<file path="src/rtl/deser_pkg.sv">
// Shared constants for the serial deserializer.
// Output-side FSM encodings and default counter width.
package deser_pkg;

    localparam int DEF_WIDTH = 8;
    localparam int CNT_W     = $clog2(DEF_WIDTH);

    localparam logic ST_EMPTY = 1'b0;
    localparam logic ST_FULL  = 1'b1;

endpackage

</file>
<file path="src/rtl/deser_out_reg.sv">
// Output word holding register with valid/ready handshake.
// Generates the sticky overrun flag when a completed word is dropped.
module deser_out_reg
    import deser_pkg::*;
#(
    parameter int WIDTH = 8
) (
    input  logic             clk,
    input  logic             rst,
    input  logic             clear,
    input  logic             load_i,
    input  logic [WIDTH-1:0] cand_i,
    input  logic             word_ready,
    input  logic             overrun_clr,
    output logic [WIDTH-1:0] word_out,
    output logic             word_valid,
    output logic             overrun
);

    logic             state_q, state_d;
    logic [WIDTH-1:0] word_q, word_d;
    logic             ovr_q, ovr_d;
    logic             take;
    logic             drop;

    always_ff @(posedge clk) begin
        if (!rst) begin
            state_q <= ST_EMPTY;
            word_q  <= '0;
            ovr_q   <= 1'b0;
        end else begin
            state_q <= state_d;
            word_q  <= word_d;
            ovr_q   <= ovr_d;
        end
    end

    always_comb begin
        state_d = state_q;
        word_d  = word_q;
        ovr_d   = ovr_q;
        take    = (state_q == ST_EMPTY) || word_ready;
        drop    = load_i && !take && !clear;
        if (clear) begin
            state_d = ST_EMPTY;
            word_d  = '0;
        end else begin
            if (state_q == ST_FULL && word_ready) begin
                state_d = ST_EMPTY;
            end
            if (load_i && take) begin
                state_d = ST_FULL;
                word_d  = cand_i;
            end
        end
        // A drop in the same cycle outranks the clear request.
        if (drop) begin
            ovr_d = 1'b1;
        end else if (overrun_clr) begin
            ovr_d = 1'b0;
        end
    end

    assign word_out   = word_q;
    assign word_valid = (state_q == ST_FULL);
    assign overrun    = ovr_q;

endmodule

</file>
<file path="src/rtl/serial_deserializer.sv">
// Serial-to-parallel word assembler with valid/ready output.
// Shift register and bit counter live here; output side is a sub-module.
module serial_deserializer
    import deser_pkg::*;
#(
    parameter int WIDTH     = 8,
    parameter bit MSB_FIRST = 1'b1
) (
    input  logic                     clk,
    input  logic                     rst,
    input  logic                     bit_in,
    input  logic                     bit_valid,
    input  logic                     clear,
    output logic [WIDTH-1:0]         word_out,
    output logic                     word_valid,
    input  logic                     word_ready,
    output logic [$clog2(WIDTH)-1:0] bit_cnt,
    output logic                     overrun,
    input  logic                     overrun_clr
);

    localparam int CW = $clog2(WIDTH);

    logic [WIDTH-1:0] shift_q, shift_d;
    logic [CW-1:0]    cnt_q, cnt_d;
    logic             complete;

    always_ff @(posedge clk) begin
        if (!rst) begin
            shift_q <= '0;
            cnt_q   <= '0;
        end else begin
            shift_q <= shift_d;
            cnt_q   <= cnt_d;
        end
    end

    always_comb begin
        shift_d  = shift_q;
        cnt_d    = cnt_q;
        complete = 1'b0;
        if (clear) begin
            shift_d = '0;
            cnt_d   = '0;
        end else if (bit_valid) begin
            if (MSB_FIRST) begin
                shift_d = {shift_q[WIDTH-2:0], bit_in};
            end else begin
                shift_d = {bit_in, shift_q[WIDTH-1:1]};
            end
            if (cnt_q == CW'(WIDTH - 1)) begin
                complete = 1'b1;
                cnt_d    = '0;
            end else begin
                cnt_d = cnt_q + 1'b1;
            end
        end
    end

    deser_out_reg #(
        .WIDTH (WIDTH)
    ) u_out (
        .clk         (clk),
        .rst         (rst),
        .clear       (clear),
        .load_i      (complete),
        .cand_i      (shift_d),
        .word_ready  (word_ready),
        .overrun_clr (overrun_clr),
        .word_out    (word_out),
        .word_valid  (word_valid),
        .overrun     (overrun)
    );

    assign bit_cnt = cnt_q;

endmodule

</file>
<file path="config.mk">
export PLATFORM = ihp-sg13g2
export DESIGN_NAME = serial_deserializer
export DESIGN_NICKNAME = d
export VERILOG_FILES = /design/src/rtl/deser_pkg.sv /design/src/rtl/deser_out_reg.sv /design/src/rtl/serial_deserializer.sv
export SDC_FILE = /design/constraint.sdc
export NUM_CORES = 1
export LEC_CHECK = 0
export BUFFER_PORTS_ARGS = -buffer_cell sg13g2_buf_2
export CAP_MARGIN = 20
export CORE_AREA = 17 17 80 83
export CTS_BUF_LIST = sg13g2_buf_16
export CTS_CLUSTER_DIAMETER = 60
export CTS_CLUSTER_SIZE = 8
export DETAILED_ROUTE_END_ITERATION = 8
export DIE_AREA = 0 0 97 100
export PLACE_DENSITY = 0.69
export REMOVE_ABC_BUFFERS = 1
export SLEW_MARGIN = 20
export SYNTH_ARGS = -nofsm -noshare
export SYNTH_HDL_FRONTEND = slang
export SYNTH_SLANG_ARGS = --single-unit
</file>
<file path="constraint.sdc">
create_clock -name clk -period 0.8 [get_ports clk]
set_input_delay 0.08 -clock clk [delete_from_list [all_inputs] [get_ports clk]]
set_output_delay 0.08 -clock clk [all_outputs]
set_load 0.02 [all_outputs]
</file>
<file path="ihp-sg13g2_excerpts/config.mk">
# Excerpt of ihp-sg13g2/config.mk
# The design's config.mk overrides what is set with ?=.
export DONT_USE_CELLS += \
sg13g2_lgcp_1 \
sg13g2_sighold \
sg13g2_slgcp_1 \
sg13g2_dfrbp_2
export IO_PLACER_V ?= Metal2
export IO_PLACER_H ?= Metal3
export MIN_ROUTING_LAYER    ?= Metal2
export MAX_ROUTING_LAYER    ?= Metal5
</file>
<file path="ihp-sg13g2_excerpts/tech.lef">
# Excerpt of ihp-sg13g2/lef/sg13g2_tech.lef
LAYER Metal2
  TYPE ROUTING ;
  DIRECTION VERTICAL ;
  PITCH 0.48 ;
  WIDTH 0.20 ;
END Metal2
LAYER Metal3
  TYPE ROUTING ;
  DIRECTION HORIZONTAL ;
  PITCH 0.42 ;
  WIDTH 0.20 ;
END Metal3
LAYER Metal4
  TYPE ROUTING ;
  DIRECTION VERTICAL ;
  PITCH 0.48 ;
  WIDTH 0.20 ;
END Metal4
LAYER Metal5
  TYPE ROUTING ;
  DIRECTION HORIZONTAL ;
  PITCH 0.42 ;
  WIDTH 0.20 ;
END Metal5
# Excerpt of ihp-sg13g2/lef/sg13g2_stdcell.lef
SITE CoreSite
  CLASS CORE ;
  SIZE 0.48 BY 3.78 ;
END CoreSite
</file>
<file path="ihp-sg13g2_excerpts/setRC.tcl">
# Excerpt of ihp-sg13g2/setRC.tcl
# kohm/um and pF/um, for estimates until the routed wires are extracted.
set_layer_rc -layer Metal2 -resistance 2.53519E-03 -capacitance 1.69121E-04
set_layer_rc -layer Metal3 -resistance 1.54329E-03 -capacitance 1.82832E-04
set_layer_rc -layer Metal4 -resistance 6.31424E-04 -capacitance 1.66454E-04
set_layer_rc -layer Metal5 -resistance 6.84051E-04 -capacitance 8.57431E-05
set_wire_rc -signal -resistance 2.07259E-03 -capacitance 1.73072E-04
set_wire_rc -clock -resistance 2.48603E-03 -capacitance 1.44812E-04
</file>
<file path="ihp-sg13g2_excerpts/cells.lib">
/* Parts of the Liberty data used for synthesis and timing (excerpt, values as in the source).
   Cells: for some kinds of gate, the type with the most instances after synthesis of run 1. Some
   cells of the worst setup path after synthesis of run 1 are included. Some of that path's arcs
   have their delay table, in full. Of an arc's conditions, only those that set its delay on the
   path are kept. The other tables are samples, cut to their first index points. Other cells,
   attributes and tables are omitted. */
/* ihp-sg13g2/lib/sg13g2_stdcell_typ_1p20V_25C.lib */
library (sg13g2_stdcell_typ_1p20V_25C) {
  delay_model : table_lookup;
  capacitive_load_unit (1,pf);
  leakage_power_unit : "1pW";
  time_unit : "1ns";
  voltage_unit : "1V";
  nom_temperature : 25;
  nom_voltage : 1.2;
  operating_conditions (sg13g2_stdcell_typ_1p20V_25C) {
    process : 1;
    temperature : 25;
    voltage : 1.2;
  }
  power_lut_template (POWER_7x7ds1) {
    variable_1 : input_transition_time;
    variable_2 : total_output_net_capacitance;
  }
  lu_table_template (TIMING_DELAY_7x7ds1) {
    variable_1 : input_net_transition;
    variable_2 : total_output_net_capacitance;
  }
  power_lut_template (passive_POWER_7x1ds1) {
    variable_1 : input_transition_time;
  }
  cell (sg13g2_a21oi_1) {
    area : 9.072;
    cell_leakage_power : 114.477;
    pin (Y) {
      direction : "output";
      function : "!((A1*A2)+B1)";
    }
    pin (A1) {
      direction : "input";
      capacitance : 0.00301392;
      rise_capacitance : 0.00298592;
      fall_capacitance : 0.00304192;
    }
    pin (A2) {
      direction : "input";
      capacitance : 0.00304949;
      rise_capacitance : 0.00309582;
      fall_capacitance : 0.00300316;
    }
    pin (B1) {
      direction : "input";
      capacitance : 0.00287829;
      rise_capacitance : 0.0029488;
      fall_capacitance : 0.00280779;
    }
  }
  cell (sg13g2_and2_1) {
    area : 9.072;
    cell_leakage_power : 137.61;
    pin (X) {
      direction : "output";
      function : "(A*B)";
    }
    pin (A) {
      direction : "input";
      capacitance : 0.00254256;
      rise_capacitance : 0.00254437;
      fall_capacitance : 0.00254074;
    }
    pin (B) {
      direction : "input";
      capacitance : 0.00253612;
      rise_capacitance : 0.0025895;
      fall_capacitance : 0.00248274;
    }
  }
  cell (sg13g2_dfrbpq_1) {
    area : 48.9888;
    cell_leakage_power : 510.516;
    pin (Q) {
      direction : "output";
      function : "IQ";
      timing () {
        related_pin : "CLK";
        timing_sense : non_unate;
        timing_type : rising_edge;
        cell_rise (TIMING_DELAY_7x7ds1) {
          index_1 ("0.0186, 0.0966, 0.174, 0.3294, 0.6408, 1.263, 2.5074");
          index_2 ("0.001, 0.0234, 0.039, 0.0648, 0.108, 0.18, 0.3");
          values ( \
            "0.156312, 0.221556, 0.264872, 0.336742, 0.456284, 0.655461, 0.98727", \
            "0.193883, 0.259702, 0.303134, 0.374646, 0.494267, 0.693571, 1.02603", \
            "0.219552, 0.28525, 0.328671, 0.400172, 0.519756, 0.718981, 1.05283", \
            "0.258003, 0.323679, 0.367198, 0.438686, 0.558207, 0.75734, 1.0894", \
            "0.313349, 0.378983, 0.422406, 0.494019, 0.613563, 0.812697, 1.14462", \
            "0.389671, 0.455303, 0.498808, 0.570266, 0.689911, 0.889149, 1.22102", \
            "0.492522, 0.55849, 0.601935, 0.673454, 0.793027, 0.992345, 1.32417" \
          );
        }
      }
    }
    pin (CLK) {
      direction : "input";
      capacitance : 0.00276968;
      rise_capacitance : 0.00296935;
      fall_capacitance : 0.00253673;
      internal_power () {
        rise_power (passive_POWER_7x1ds1) {
          index_1 ("0.0186, 0.0966, 0.174");
          values ( \
            "0.0110468, 0.0106605, 0.0106869" \
          );
        }
      }
    }
    pin (D) {
      direction : "input";
      capacitance : 0.00141962;
      rise_capacitance : 0.00140953;
      fall_capacitance : 0.00142972;
    }
    pin (RESET_B) {
      direction : "input";
      capacitance : 0.00508666;
      rise_capacitance : 0.00509659;
      fall_capacitance : 0.00507838;
    }
    ff (IQ,IQN) {
      clear : "RESET_B'";
      clocked_on : "CLK";
      next_state : "D";
    }
  }
  cell (sg13g2_mux2_1) {
    area : 18.144;
    cell_leakage_power : 246.339;
    pin (X) {
      direction : "output";
      function : "(!S*A0)+(S*A1)";
      timing () {
        related_pin : "S";
        timing_sense : negative_unate;
        timing_type : combinational;
        when : "(A0 * !A1)";
        cell_rise (TIMING_DELAY_7x7ds1) {
          index_1 ("0.0186, 0.0966, 0.174, 0.3294, 0.6408, 1.263, 2.5074");
          index_2 ("0.001, 0.0234, 0.039, 0.0648, 0.108, 0.18, 0.3");
          values ( \
            "0.115562, 0.184804, 0.228487, 0.300162, 0.420002, 0.619189, 0.950864", \
            "0.148863, 0.218209, 0.261906, 0.333675, 0.453421, 0.652689, 0.984593", \
            "0.169573, 0.238893, 0.282511, 0.354227, 0.473924, 0.673092, 1.00505", \
            "0.198968, 0.268352, 0.312032, 0.383808, 0.503451, 0.702602, 1.03451", \
            "0.239616, 0.309238, 0.352924, 0.424786, 0.544443, 0.743686, 1.07545", \
            "0.291374, 0.361519, 0.405289, 0.477068, 0.596893, 0.796155, 1.12786", \
            "0.354329, 0.426147, 0.46997, 0.541779, 0.661602, 0.861093, 1.19323" \
          );
        }
      }
      internal_power () {
        related_pin : "S";
        rise_power (POWER_7x7ds1) {
          index_1 ("0.0186, 0.0966, 0.174");
          index_2 ("0.001, 0.0234, 0.039");
          values ( \
            "0.00907677, 0.00945737, 0.00948487", \
            "0.00898543, 0.00934673, 0.00940513", \
            "0.00895423, 0.00924473, 0.00930633" \
          );
        }
      }
    }
    pin (A0) {
      direction : "input";
      capacitance : 0.00278055;
      rise_capacitance : 0.00282301;
      fall_capacitance : 0.00273808;
    }
    pin (A1) {
      direction : "input";
      capacitance : 0.00288461;
      rise_capacitance : 0.0029269;
      fall_capacitance : 0.00284232;
    }
    pin (S) {
      direction : "input";
      capacitance : 0.00505031;
      rise_capacitance : 0.00509659;
      fall_capacitance : 0.00500403;
    }
  }
  cell (sg13g2_nand2b_1) {
    area : 9.072;
    cell_leakage_power : 128.618;
    pin (Y) {
      direction : "output";
      function : "!(!A_N*B)";
    }
    pin (A_N) {
      direction : "input";
      capacitance : 0.00224218;
      rise_capacitance : 0.0022721;
      fall_capacitance : 0.00221226;
    }
    pin (B) {
      direction : "input";
      capacitance : 0.00302537;
      rise_capacitance : 0.00314371;
      fall_capacitance : 0.00290704;
    }
  }
  cell (sg13g2_nand3_1) {
    area : 9.072;
    pin (Y) {
      direction : "output";
      function : "!(A*B*C)";
      timing () {
        related_pin : "B";
        timing_sense : negative_unate;
        timing_type : combinational;
        cell_fall (TIMING_DELAY_7x7ds1) {
          index_1 ("0.0186, 0.0966, 0.174, 0.3294, 0.6408, 1.263, 2.5074");
          index_2 ("0.001, 0.0234, 0.039, 0.0648, 0.108, 0.18, 0.3");
          values ( \
            "0.0533148, 0.188643, 0.281644, 0.435409, 0.692412, 1.12095, 1.83511", \
            "0.0793009, 0.223065, 0.316535, 0.470481, 0.727995, 1.15692, 1.87092", \
            "0.0964369, 0.254611, 0.349713, 0.504202, 0.761771, 1.19054, 1.9057", \
            "0.119542, 0.308527, 0.411013, 0.569884, 0.82877, 1.25777, 1.97299", \
            "0.151558, 0.395689, 0.514605, 0.689952, 0.960926, 1.39386, 2.10871", \
            "0.19783, 0.52577, 0.675432, 0.886294, 1.19177, 1.65365, 2.38264", \
            "0.268195, 0.709684, 0.911292, 1.18024, 1.55747, 2.09096, 2.88425" \
          );
        }
      }
    }
    pin (A) {
      direction : "input";
      capacitance : 0.00287977;
      rise_capacitance : 0.00291574;
      fall_capacitance : 0.0028438;
    }
    pin (B) {
      direction : "input";
      capacitance : 0.00300949;
      rise_capacitance : 0.00311491;
      fall_capacitance : 0.00290407;
    }
    pin (C) {
      direction : "input";
      capacitance : 0.00297917;
      rise_capacitance : 0.00310025;
      fall_capacitance : 0.00285809;
    }
  }
}
</file>
---- Yosys cells after proc, flatten, opt, wreduce, memory -nomap -nowiden ----
Index checks and enable logic that the tools add are counted.
cells by class
  $add $sub $neg .......................... 1
  multipliers ............................. 0
  divide/modulo/power cells ............... 0
  $lt $le $gt $ge ......................... 0
  equality and inequality tests ........... 1
  shift operators ......................... 0
  mux-type cells .......................... 10
  bitwise gates (word level) .............. 2
  reductions and logical operators ........ 10
operators by type and width
  operator               number
  $mux W8                2
  $mux W1                7
  $logic_and A1 B1 Y1    4
  $reduce_bool A2 Y1     2
  $add A3 B1 Y3 const B  1
  $eq A3 B3 Y1 const B   1
  $mux W3                1
  $logic_not A1 Y1       2
  $not A1 Y1             2
  $reduce_or A2 Y1       1
  $logic_or A1 B1 Y1     1
storage, ports and cells
  register bits ........................... 21
  latch bits .............................. 0
  bits in writable memories ............... 0
  ROM bits ................................ 0
  bits of input ports ..................... 7
  output and inout port bits .............. 13
  logic and storage cells ................. 29
  memories ................................ 0

---- Depth between registers and ports, before layout ----
Gate-level depths: netlist of run 1.
  depth in word-level cells ............... 7
  mapped depth ............................ 4
  mapped depth without buffers ............ 3

---- Cells and area by module ----
From an unflattened synthesis of run 1, not the netlist that was laid out.
unflattened totals
  cell total of the unflattened synthesis .. 98
  area total of the unflattened synthesis .. 1892.4 um^2
by module, submodules not included
  module               times used  cells an instance  area each (um^2)  sequential area each (um^2)
  serial_deserializer  1           50                 1014.2            538.9
  deser_out_reg        1           48                 878.2             489.9

---- Worst setup path after synthesis of run 1 ----
OpenSTA, ideal clock, no wires.
  path kind ............................... register to register
  from .................................... reg cnt_q[0], in the netlist bit_cnt[0]
  to ...................................... reg u_out.word_q[0], in the netlist u_out.word_out[0]
  setup time .............................. 118 ps
  arrival time ............................ 768 ps
  data required time ...................... 682 ps
  setup slack ............................. -86 ps
  cell stages (with the launch flop) ...... 5
  buffers on the path ..................... 1
  clock period less this slack ............ 886 ps
  cells stage by stage .................... dfrbpq_1 > and4_1 > nand3_1 > buf_4 > mux2_1
on the way
  word-level cells in the longest chain between the ends .. 5
RTL lines
  item                    line                       RTL
  from (decl)             serial_deserializer.sv:25  logic [CW-1:0] cnt_q, cnt_d;
  from (signal assigned)  serial_deserializer.sv:34  cnt_q <= cnt_d;
  $eq A3 B3 Y1            serial_deserializer.sv:51  if (cnt_q == CW'(WIDTH - 1)) begin
  $mux W1                 serial_deserializer.sv:51
  $mux W1                 serial_deserializer.sv:45  end else if (bit_valid) begin
  $mux W1                 serial_deserializer.sv:42  if (clear) begin
  $logic_and A1 B1 Y1     deser_out_reg.sv:51        if (load_i && take) begin
  to (signal assigned)    deser_out_reg.sv:33        word_q <= word_d;
  to (decl)               deser_out_reg.sv:21        logic [WIDTH-1:0] word_q, word_d;
Every way passes these cells.
A chain may end at the register's enable or synchronous reset.

---- Final worst setup path of run 1 ----
  from .................................... reg cnt_q[1], in the netlist bit_cnt[1]
  to ...................................... reg u_out.word_q[1], in the netlist u_out.word_out[1]
The elaborated chain is that of the path after synthesis.

---- Cells and area after synthesis of run 1, for the excerpt's cell types ----
instances and area
  cell type         number  area of all instances (um^2)
  dfrbpq_1          21      1028.8
  nand2b_1          11      99.8
  a21oi_1           10      90.7
  mux2_1            8       145.2
  and2_1            8       72.6
  nand3_1           2       18.1
  other types (13)  26      235.9
  all cells         86      1691.0

---- Worst setup path after synthesis of run 1, arc by arc ----
OpenSTA, ideal clock, no wires.
start of the path
  path kind ............................... register to register
  launch clock arrival .................... 0.0000 ns
arc by arc
  cell type  timing arc  edges         input slew (ns)  output load (pF)  arc delay (ns)  output arrival (ns)
  dfrbpq_1   CLK to Q    rise to rise  0.0000           0.0370            0.2502          0.2502
  and4_1     C to X      rise to rise  0.1576           0.0062            0.2007          0.4508
  nand3_1    B to Y      rise to fall  0.0528           0.0036            0.0805          0.5314
  buf_4      A to X      fall to fall  0.0576           0.0400            0.1084          0.6398
  mux2_1     S to X      fall to rise  0.0457           0.0014            0.1284          0.7682
end of the path
  arrival time ............................ 0.7682 ns
  data required time ...................... 0.6822 ns
  setup slack ............................. -0.0860 ns

==> run_results.csv, run 1 <==
group,metric,value,unit
critical_path,timing.reg2reg.setup_slack,-0.03,ns
critical_path,timing.setup.critical_path_class,"flop to flop",
hold_path,hold_path_end,"u_out.overrun$_SDFFE_PN0P_",
grt,globalRoute.totalOverflow,0,
logic_synthesis,yosys_register_bits,21,
power_and_ir_drop,comb_power_share,2.7,%
cts,cts_hold_repair.buffers,0,
routing,total_wirelength_of_the_detailed_routed_design,2.71,mm
routing,drtIter0Drc,23,
floorplanning,rows,16,
routing,drt-vias-per-instance,4.60,
sta,finalMaxSlewViolations,0,
power_and_ir_drop,intPower,2.38,mW
power_and_ir_drop,leakage,101,nW
logic_synthesis,post_synth.cell_area_avg,19.7,sq um
cts,clk_pin_slew_worst_paths,0.02,ns
sta,timing.fmax,1200,MHz
critical_path,required,0.81,ns
critical_path,cp-start-kind,"flop",
critical_path,worstReg2RegStart,"bit_cnt[1]$_SDFFE_PP0P_",
floorplanning,fp.dieW,97,um
power_and_ir_drop,power_frac_clock,45.2,%
status,failed_checks,"negative setup slack",
sta,layout_skew,0.00145,ns
grt,grt_antenna_before_repair,0,
final_layout,finalNetCount,150,
place,gp_congestion,0.457,
power_and_ir_drop,pwrdens,1170,mW/mm^2
critical_path,stage_delay_of_the_slowest_cell_on_the_critical_path,0.18,ns
power_and_ir_drop,max-vdd-ir-drop,0.0123,V
critical_path,timing.critical_path.to_type,"flop",
final_layout,final_cell_count_no_fill,144,
logic_synthesis,netlist_instances,86,
sta,report.final.hold_viol_count,0,
logic_synthesis,ys_seq_area_share,60.8,%
hold_path,min-delay-start,"rst",
grt,grt_first_pass_wirelength,4.13,mm
final_layout,layout-drive-gt1-share,20.8,%
hold_path,holdPathStages,3,
critical_path,crit_path_top_delay_cell,"sg13g2_dfrbpq_2",
critical_path,crit_chain,"and4_1 > nand3_1 > buf_8 > mux2_1",
sta,finalSetupViolCount,9,
floorplanning,fp.dieArea,0.00970,sq mm
critical_path,crit_path_max_fanout,8,
floorplanning,num_tap_cells,0,
floorplanning,core,0.00377,sq mm
hold_path,holdCritPathClass,"input pin to flop",
cts,total_number_of_clock_tree_sinks,21,
sta,finalWorstSetupSlack,-0.0319,ns
cts,tritoncts,"built",
place,place.detailed.instances,135,
cts,clkLatencyLatePin,0.13,ns
place,portBuffers,19,
sta,grt_setup_unrepaired,"true",
routing,routedWlPerCell,18.8,um
cts,ctsLongestPathBuffers,2,
sta,drv_fanout,0,
logic_synthesis,synth_area,0.00169,sq mm
status,outcome,"finished with violations",
critical_path,ff2ff_path_depth,4,
floorplanning,die_h,100,um
sta,tightestPinTransition,0.119,ns
grt,grt_start_max_net_pins,9,
power_and_ir_drop,power.share.sequential,52.0,%
sta,maxSlewHeadroom,95.2,%
sta,final.setup.tns,-0.214,ns
logic_synthesis,synthesis.yosys.warnings,1,
routing,antenna_left,0,
sta,hold_slack,0.101,ns
sta,final_min_period_over_clock_period,104,%
routing,drt_pre_antenna_iters,4,
final_layout,area_growth,39.1,%
place,dp_hpwl,2.13,mm
power_and_ir_drop,power_switching,369,uW
final_layout,antenna_cells_inserted,0,
floorplanning,floorplan.io_pins,20,
grt,first_global_vias,662,
sta,timing.final.crit_period,0.832,ns
critical_path,crit_arrival,0.84,ns
logic_synthesis,post_synth_num_cell_types,19,
cts,cts_root_buf,"sg13g2_buf_16",
critical_path,reg2reg_to,"u_out.word_out[1]$_SDFFE_PP0P_",
routing,vias,663,
grt,globalRouteTotalUtil,4.18,%
power_and_ir_drop,power_switching_share,13.4,%
cts,cts_buffers,5,
routing,drc,0,
flow_run,maxCapViolCount,0,
power_and_ir_drop,post-layout-total-power,2.75,mW
floorplanning,floorplan.initialDensity,44.8,%
critical_path,launching_instance_or_port_of_the_critical_path,"bit_cnt[1]$_SDFFE_PP0P_",
place,placement.setup.worst_slack,-0.0144,ns
cts,h-tree-depth,2,
[layout by cell type, fill, tap and decap left out]
master	instances
sg13g2_tiehi	21
sg13g2_buf_2	22
sg13g2_and4_1	1
sg13g2_xor2_1	2
sg13g2_buf_4	1
sg13g2_xnor2_1	1
sg13g2_mux2_1	8
sg13g2_buf_1	10
sg13g2_inv_1	5
sg13g2_nor2_1	3
sg13g2_nand2b_1	11
sg13g2_nand3_1	2
sg13g2_and2_1	8
sg13g2_dfrbpq_2	1
sg13g2_buf_16	5
sg13g2_nand3b_1	1
sg13g2_buf_8	1
sg13g2_nor2b_1	1
sg13g2_nand4_1	1
sg13g2_a21oi_1	10
sg13g2_nand2_1	9
sg13g2_dfrbpq_1	20
[metal layers]
| layer | up-vias | share of wire (%) | global-route usage [%] | routed length, um |
|---|---|---|---|---|
| Metal5 | - | 0 | 0 | 0 |
| Metal4 | 0 | 0.89 | 0 | 24 |
| Metal3 | 6 | 40 | 5.92 | 1090 |
| Metal2 | 265 | 59 | 11.7 | 1600 |
| Metal1 | 392 | - | - | - |
[kinds of logic after synthesis]
| kind of cell | after synthesis | synth area share [%] |
|---|---|---|
| AO/OA/AOI/OAI | 10 | 5.36 |
| multiplexers | 8 | 8.58 |
| other | 1 | 0.429 |
| XOR/XNOR | 3 | 2.58 |
| buffers and inverters | 6 | 3.00 |
| AND/OR/NAND/NOR | 37 | 19.2 |
| flip-flops | 21 | 60.8 |
[synthesized netlist by cell type (all sizes together)]
cell type | number | share of area (%)
nand3b | 1 | 0.75
nand2 | 9 | 3.9
xnor2 | 1 | 0.86
nor2 | 3 | 1.3
nand2b | 11 | 5.9
tiehi | 1 | 0.43
and2 | 8 | 4.3
dfrbpq | 21 | 61
a21oi | 10 | 5.4
mux2 | 8 | 8.6
xor2 | 2 | 1.7
nor2b | 1 | 0.54
inv | 2 | 0.64
nand4 | 1 | 0.64
and4 | 1 | 0.86
nand3 | 2 | 1.1
buf | 4 | 2.4
[layout make-up]
type / count / area (sq um)
clock buffer: 5 / 227
clock inverter: 3 / 16.3
fill: 208 / 1420
inverter: 2 / 10.9
multi-input combinational: 58 / 604
sequential: 21 / 1030
tie: 21 / 152
timing repair buffer: 34 / 310
[registers in the layout, summed over array words and instances, names as in the netlist]
| signal | count |
|---|---|
| shift_q | 8 |
| bit_cnt | 3 |
| u_out.word_valid | 1 |
| u_out.word_out | 8 |
| u_out.overrun | 1 |
[through the flow]
stage	util, %	area [sq um]
after CTS	61.8	2330
after floorplan	-	1800
after global routing	62.3	2350
after detailed placement	55.4	2090
final	62.3	2350
after global placement	55.4	2090
[critical path, delay by kind of cell, from the launching register on]
family | cells | cell delay [ns]
buffers and inverters | 1 | 0.12
muxes | 1 | 0.13
DFF | 1 | 0.18
and+or+nand+nor | 2 | 0.27
[how the worst max path moves through the flow]
stage,end,cells past startpoint
6_report,u_out.word_out[1]$_SDFFE_PP0P_,4
5_1_grt,u_out.word_out[1]$_SDFFE_PP0P_,4
4_1_cts,u_out.word_out[1]$_SDFFE_PP0P_,4
3_5_place_dp,u_out.word_out[1]$_SDFFE_PP0P_,4
3_3_place_gp,u_out.word_out[4]$_SDFFE_PP0P_,4
2_1_floorplan,u_out.word_out[0]$_SDFFE_PP0P_,3
[what timing repair did]
item / in CTS / in global routing
pin swaps: 0 / 1
gates resized for setup: 0 / 2
setup buffers: 0 / 1
setup endpoints to repair: 8 / 8
hold endpoints to repair: 0 / 0
cloned: 0 / 0
[power groups by stage]
stage	Clock [mW]	Sequential (mW)	Combinational, mW
floorplan	0	1.45	0.0321
global placement	0	1.44	0.0720
detailed placement	0	1.44	0.0738
CTS	1.26	1.43	0.0742
global route	1.31	1.43	0.0838
finish	1.24	1.43	0.0755
Power figures use the tool's default switching activity.
==> run 2, diff against run 1 <==
--- a/config.mk
+++ b/config.mk
@@ -7,13 +7,15 @@
 export LEC_CHECK = 0
 export BUFFER_PORTS_ARGS = -buffer_cell sg13g2_buf_2
 export CAP_MARGIN = 20
-export CORE_AREA = 17 17 80 83
+export CELL_PAD_IN_SITES_DETAIL_PLACEMENT = 1
+export CELL_PAD_IN_SITES_GLOBAL_PLACEMENT = 1
+export CORE_MARGIN = 17
+export CORE_UTILIZATION = 39
 export CTS_BUF_LIST = sg13g2_buf_16
 export CTS_CLUSTER_DIAMETER = 60
 export CTS_CLUSTER_SIZE = 8
 export DETAILED_ROUTE_END_ITERATION = 8
-export DIE_AREA = 0 0 97 100
-export PLACE_DENSITY = 0.69
+export PLACE_DENSITY_LB_ADDON = 0.1
 export REMOVE_ABC_BUFFERS = 1
 export SLEW_MARGIN = 20
 export SYNTH_ARGS = -nofsm -noshare
==> run 2 against run 1 <==
The flow still finishes with violations (negative setup slack). Cell count decreased by 0.69%. Global-route usage increased by 0.21 points. Flip-flop and latch count unchanged. Worst hold slack better by 0.010 ns. Clock power barely moved. Via count is 3.6% higher. Sequential share of layout area increased by 0.092 points. Critical endpoint is now u_out.word_out[4]$_SDFFE_PP0P_.
==> run_results.csv, run 2 (synthesized netlist as in run 1, its figures left out) <==
group,metric,value,unit
place,portBuffers,19,
final_layout,finalNetCount,149,
floorplanning,num_tap_cells,0,
floorplanning,core,0.00395,sq mm
floorplanning,die_h,99.8,um
floorplanning,floorplan.io_pins,20,
power_and_ir_drop,post-layout-total-power,2.76,mW
critical_path,crit_chain,"and4_1 > nand3_1 > buf_4 > mux2_1",
cts,cts_hold_repair.buffers,0,
power_and_ir_drop,pwrdens,1180,mW/mm^2
critical_path,worstReg2RegStart,"bit_cnt[1]$_SDFFE_PP0P_",
grt,globalRoute.totalOverflow,0,
routing,routedWlPerCell,19.4,um
floorplanning,fp.dieW,99.8,um
hold_path,holdCritPathClass,"input pin to flop",
sta,grt_setup_unrepaired,"true",
floorplanning,floorplan.initialDensity,42.8,%
critical_path,ff2ff_path_depth,4,
grt,grt_use_metal2,10.9,%
grt,globalRouteTotalUtil,4.39,%
grt,groute.layer.metal4.usage,0,%
critical_path,critPathBufInv,1,
critical_path,cp-start-kind,"flop",
critical_path,timing.setup.critical_path_class,"flop to flop",
routing,antenna_left,0,
status,outcome,"finished with violations",
power_and_ir_drop,max-vdd-ir-drop,0.0141,V
hold_path,hold_path_end,"u_out.overrun$_SDFFE_PN0P_",
final_layout,mostFrequentLayoutCells,"sg13g2_buf_2, sg13g2_dfrbpq_1, sg13g2_tiehi",
cts,h-tree-depth,2,
critical_path,timing.critical_path.to_type,"flop",
final_layout,filler_cells,255,
grt,grt_antenna_before_repair,0,
critical_path,stage_delay_of_the_slowest_cell_on_the_critical_path,0.18,ns
hold_path,min-delay-start,"rst",
floorplanning,rows,16,
critical_path,launching_instance_or_port_of_the_critical_path,"bit_cnt[1]$_SDFFE_PP0P_",
grt,grt_first_pass_wirelength,4.61,mm
sta,maxSlewHeadroom,94.6,%
cts,total_number_of_clock_tree_sinks,21,
final_layout,area_growth,38.5,%
sta,tightestPinTransition,0.136,ns
cts,clkLatencyLatePin,0.13,ns
hold_path,holdPathStages,3,
cts,ctsLongestPathBuffers,2,
critical_path,crit_arrival,0.83,ns
sta,finalWorstSetupSlack,-0.0105,ns
critical_path,crit_path_max_fanout,8,
sta,finalSetupViolCount,8,
sta,timing.final.crit_period,0.811,ns
routing,drtIter0Drc,13,
routing,vias,687,
sta,final_min_period_over_clock_period,101,%
critical_path,required,0.81,ns
critical_path,reg2reg_to,"u_out.word_out[4]$_SDFFE_PP0P_",
flow_run,maxCapViolCount,0,
cts,cts_root_buf,"sg13g2_buf_16",
place,placement.setup.worst_slack,-0.00946,ns
status,failed_checks,"negative setup slack",
place,dp_hpwl,2.14,mm
critical_path,timing.critical_path.max_delay_family,"simple AND/OR/NAND/NOR gates",
routing,drt-vias-per-instance,4.80,
final_layout,antenna_cells_inserted,0,
grt,first_global_vias,793,
final_layout,multi_input_comb_area,604,sq um
floorplanning,fp.dieArea,0.00997,sq mm
routing,drc,0,
cts,tritoncts,"built",
final_layout,layout-drive-gt1-share,20.3,%
routing,total_wirelength_of_the_detailed_routed_design,2.77,mm
final_layout,mostFrequentLayoutCell,"sg13g2_buf_2",
sta,drv_fanout,0,
grt,grt_util_metal3,7.12,%
sta,hold_slack,0.111,ns
sta,timing.fmax,1230,MHz
grt,grt_start_max_net_pins,9,
cts,clk_pin_slew_worst_paths,0.02,ns
final_layout,seq_area,0.00103,sq mm
critical_path,crit_path_top_delay_cell,"sg13g2_dfrbpq_1",
sta,report.final.hold_viol_count,0,
routing,drt_pre_antenna_iters,2,
power_and_ir_drop,leakage,101,nW
grt,gr_busiest_metal,"Metal2",
sta,layout_skew,0.000439,ns
critical_path,timing.reg2reg.setup_slack,-0.01,ns
sta,finalMaxSlewViolations,0,
place,gp_congestion,0.456,
cts,cts_buffers,5,
-- run 2: changes by cell type in the layout (fill, tap and decap cells not counted) --
cell,delta
sg13g2_buf_1,-1
sg13g2_dfrbpq_1,+1
sg13g2_dfrbpq_2,-1
-- run 2: worst max path at each step --
stage | end | slack [ns] | cells past startpoint
detailed placement | u_out.word_out[3]$_SDFFE_PP0P_ | -0.009 | 4
CTS | u_out.word_out[3]$_SDFFE_PP0P_ | -0.02 | 4
global placement | u_out.word_out[5]$_SDFFE_PP0P_ | 0.007 | 4
floorplan | u_out.word_out[0]$_SDFFE_PP0P_ | -0.27 | 3
global route | u_out.word_out[4]$_SDFFE_PP0P_ | -0.07 | 4
finish | u_out.word_out[4]$_SDFFE_PP0P_ | -0.01 | 4
-- run 2: tightest hold or removal path: cells and delay by family --
kind	cells	cell delay, ns
AO/OA/AOI/OAI	1	0.03
buffers and inverters	2	0.10
-- run 2: timing repair --
| action | CTS | global route |
|---|---|---|
| resized for setup | 0 | 0 |
| setup buffers | 0 | 0 |
| endpoints found under the setup margin | 8 | 8 |
-- run 2: cell type report --
| type | count | share of cell area, % |
|---|---|---|
| Multi-Input combinational cell | 58 | 25.8 |
| Tie cell | 21 | 6.51 |
| Clock inverter | 3 | 0.697 |
| Clock buffer | 5 | 9.68 |
| Timing Repair Buffer | 33 | 12.9 |
| Inverter | 2 | 0.465 |
| Sequential cell | 21 | 43.9 |
-- run 2: per-layer routing --
layer	vias up	routed length (um)
Metal4	0	10
Metal5	-	0
Metal1	390	-
Metal3	4	1210
Metal2	293	1550
-- run 2: report_power, final --
group | internal, mW | switching (mW)
clock network | 0.920 | 0.331
registers | 1.43 | 0.00129
logic | 0.0352 | 0.0432
total | 2.39 | 0.376
-- run 2: stage by stage --
stage | util (%) | instances | instance area (sq um) | setup TNS (ns)
4_1_cts | 59.3 | 143 | 2340 | -0.135
6_report | 59.3 | 143 | 2340 | -0.0689
3_3_place_gp | 53.2 | 135 | 2100 | 0
3_5_place_dp | 53.2 | 135 | 2100 | -0.0483
5_1_grt | 59.3 | 143 | 2340 | -0.481
2_1_floorplan | - | 102 | 1800 | -2.20
==> run 3, diff against run 2 <==
--- a/config.mk
+++ b/config.mk
@@ -5,12 +5,13 @@
 export SDC_FILE = /design/constraint.sdc
 export NUM_CORES = 1
 export LEC_CHECK = 0
+export ABC_AREA = 1
 export BUFFER_PORTS_ARGS = -buffer_cell sg13g2_buf_2
 export CAP_MARGIN = 20
 export CELL_PAD_IN_SITES_DETAIL_PLACEMENT = 1
 export CELL_PAD_IN_SITES_GLOBAL_PLACEMENT = 1
 export CORE_MARGIN = 17
-export CORE_UTILIZATION = 39
+export CORE_UTILIZATION = 38
 export CTS_BUF_LIST = sg13g2_buf_16
 export CTS_CLUSTER_DIAMETER = 60
 export CTS_CLUSTER_SIZE = 8
==> run 3 against run 2 <==
Cell area is 9.8% higher. Die area is 6.6% higher. Power grew 1.5%. Area after synthesis grew 7.2%. Non-clock buffer count grew 6. Global-route usage up 0.36 points. First-iteration DRC count rose by 110%. Setup slack better by 0.015 ns. Worst hold slack improved by 0.035 ns. Flip-flop and latch count unchanged. Cell count increased by 29%. The run now ends clean.
==> run_results.csv, run 3 <==
group,metric,value,unit
critical_path,crit_arrival,0.80,ns
logic_synthesis,netlist.top_cell.by_area,"sg13g2_dfrbpq_1",
grt,grt_start_max_net_pins,9,
critical_path,worstReg2RegStart,"bit_cnt[2]$_SDFFE_PP0P_",
logic_synthesis,netlist_instances,119,
place,dp_hpwl,2.60,mm
critical_path,timing.setup.critical_path_class,"flop to flop",
routing,routedWlPerCell,18.3,um
floorplanning,num_tap_cells,0,
routing,drc,0,
sta,timing.final.crit_period,0.795,ns
floorplanning,rows,17,
floorplanning,core,0.00441,sq mm
cts,cts_hold_repair.buffers,0,
sta,final.setup.tns,0,ns
sta,drv_fanout,0,
logic_synthesis,ys_top_cells_by_count,"sg13g2_nand2_1, sg13g2_dfrbpq_1, sg13g2_inv_1, sg13g2_nor2_1",
routing,vias,844,
logic_synthesis,post_synth_num_cell_types,18,
hold_path,min-delay-start,"rst",
power_and_ir_drop,max-vdd-ir-drop,0.00915,V
critical_path,timing.reg2reg.setup_slack,0.005,ns
grt,globalRoute.totalOverflow,0,
sta,timing.fmax,1260,MHz
floorplanning,die_h,103,um
cts,h-tree-depth,2,
critical_path,timing.critical_path.to_type,"flop",
critical_path,launching_instance_or_port_of_the_critical_path,"bit_cnt[2]$_SDFFE_PP0P_",
sta,grt_setup_unrepaired,"true",
cts,cts_buffers,5,
final_layout,mostFrequentLayoutCell,"sg13g2_tiehi",
status,outcome,"completed",
logic_synthesis,synthMostInstantiatedCell,"sg13g2_nand2_1",
grt,first_global_vias,961,
grt,globalRouteTotalUtil,4.75,%
grt,grt_first_pass_wirelength,5.58,mm
sta,final_min_period_over_clock_period,99.4,%
sta,finalMaxSlewViolations,0,
sta,hold_slack,0.146,ns
final_layout,finalNetCount,190,
hold_path,holdCritPathClass,"input pin to flop",
logic_synthesis,synth_ff_type,"sg13g2_dfrbpq_1",
floorplanning,floorplan.io_pins,20,
hold_path,holdPathStages,3,
place,portBuffers,19,
logic_synthesis,synth.top_cells.by_area,"sg13g2_dfrbpq_1, sg13g2_nand2_1, sg13g2_inv_1, sg13g2_a21oi_1, sg13g2_nor2b_1",
final_layout,layout-drive-gt1-share,25.0,%
sta,maxSlewHeadroom,94.2,%
sta,report.final.hold_viol_count,0,
logic_synthesis,netlist.area_leader.share,56.8,%
critical_path,required,0.81,ns
place,gp_congestion,0.455,
cts,clk_pin_slew_worst_paths,0.02,ns
final_layout,area_growth,41.8,%
sta,tightestPinTransition,0.145,ns
cts,cts_root_buf,"sg13g2_buf_16",
routing,antenna_left,0,
flow_run,maxCapViolCount,0,
cts,tritoncts,"built",
grt,grt_antenna_before_repair,0,
routing,drt-vias-per-instance,4.59,
floorplanning,fp.dieArea,0.0106,sq mm
final_layout,antenna_cells_inserted,0,
logic_synthesis,yosys_register_bits,21,
final_layout,mostFrequentLayoutCells,"sg13g2_tiehi, sg13g2_buf_2, sg13g2_nand2_1, sg13g2_inv_1, sg13g2_dfrbpq_1",
floorplanning,floorplan.initialDensity,41.1,%
cts,ctsLongestPathBuffers,2,
critical_path,crit_path_max_fanout,8,
critical_path,cp-start-kind,"flop",
critical_path,ff2ff_path_depth,7,
routing,drtIter0Drc,27,
sta,layout_skew,0.000430,ns
logic_synthesis,synthesis.yosys.warnings,1,
cts,total_number_of_clock_tree_sinks,21,
routing,total_wirelength_of_the_detailed_routed_design,3.36,mm
cts,clkLatencyLatePin,0.13,ns
power_and_ir_drop,pwrdens,1090,mW/mm^2
sta,finalSetupViolCount,0,
logic_synthesis,ys_seq_area_share,56.8,%
floorplanning,fp.dieW,103,um
logic_synthesis,synth_area,0.00181,sq mm
logic_synthesis,post_synth.cell_area_avg,15.2,sq um
routing,drt_pre_antenna_iters,3,
power_and_ir_drop,leakage,110,nW
## run 3: through the flow
| stage | util [%] | instances | setup slack (ns) | total power [mW] | cell area, sq um |
|---|---|---|---|---|---|
| detailed placement | 51.2 | 171 | -0.0463 | 1.56 | 2260 |
| CTS | 57.8 | 183 | 0.000902 | 2.83 | 2550 |
| global placement | 51.2 | 171 | 0.0201 | 1.55 | 2260 |
| floorplan | - | 137 | -0.124 | 1.51 | 1930 |
| finish | 58.3 | 184 | 0.00474 | 2.80 | 2570 |
| global route | 58.3 | 184 | -0.0589 | 2.88 | 2570 |
## run 3: final timing paths
kind | end
setup / recovery | u_out.word_out[3]$_SDFFE_PP0P_
hold / removal | shift_q[2]$_SDFF_PN0_
setup reg to reg | u_out.word_out[3]$_SDFFE_PP0P_
hold reg to reg | u_out.overrun$_SDFFE_PN0P_
## run 3: repair_timing
action / 4_1_cts / 5_1_grt
pin swaps: 2 / 2
resized for setup: 6 / 5
setup buffers: 4 / 2
endpoints found under the setup margin: 8 / 10
## run 3: metal layers
metal   GRT usage, %  wire (um)
Metal5             0          0
Metal4             0          0
Metal3          7.37       1480
Metal2          12.3       1880
## run 3: power breakdown
part	switching [mW]	internal [mW]
clock	0.331	0.920
combinational	0.0646	0.0387
sequential	0.00489	1.45
total	0.400	2.40
## run 3: logic make-up after synthesis
| logic type | share of synthesized area, % |
|---|---|
| AOI/OAI and AO/OA | 8.01 |
| and+or+nand+nor | 27.9 |
| buffers and inverters | 6.91 |
| DFF | 56.8 |
| other | 0.400 |
## run 3: worst max-delay path: stages (launching register included)
cell	delay, ns
sg13g2_dfrbpq_2	0.19
sg13g2_nand2_2	0.06
sg13g2_inv_1	0.05
sg13g2_nand3_1	0.10
sg13g2_buf_4	0.12
sg13g2_nand2_2	0.04
sg13g2_nand2_2	0.04
sg13g2_nor2b_1	0.06
## run 3: area by class of cell
type | instances | area (sq um)
fill | 317 | 1840
sequential | 21 | 1030
clock buffer | 5 | 227
timing repair buffer | 39 | 359
multi-input combinational | 77 | 680
tie | 21 | 152
inverter | 18 | 102
clock inverter | 3 | 16.3
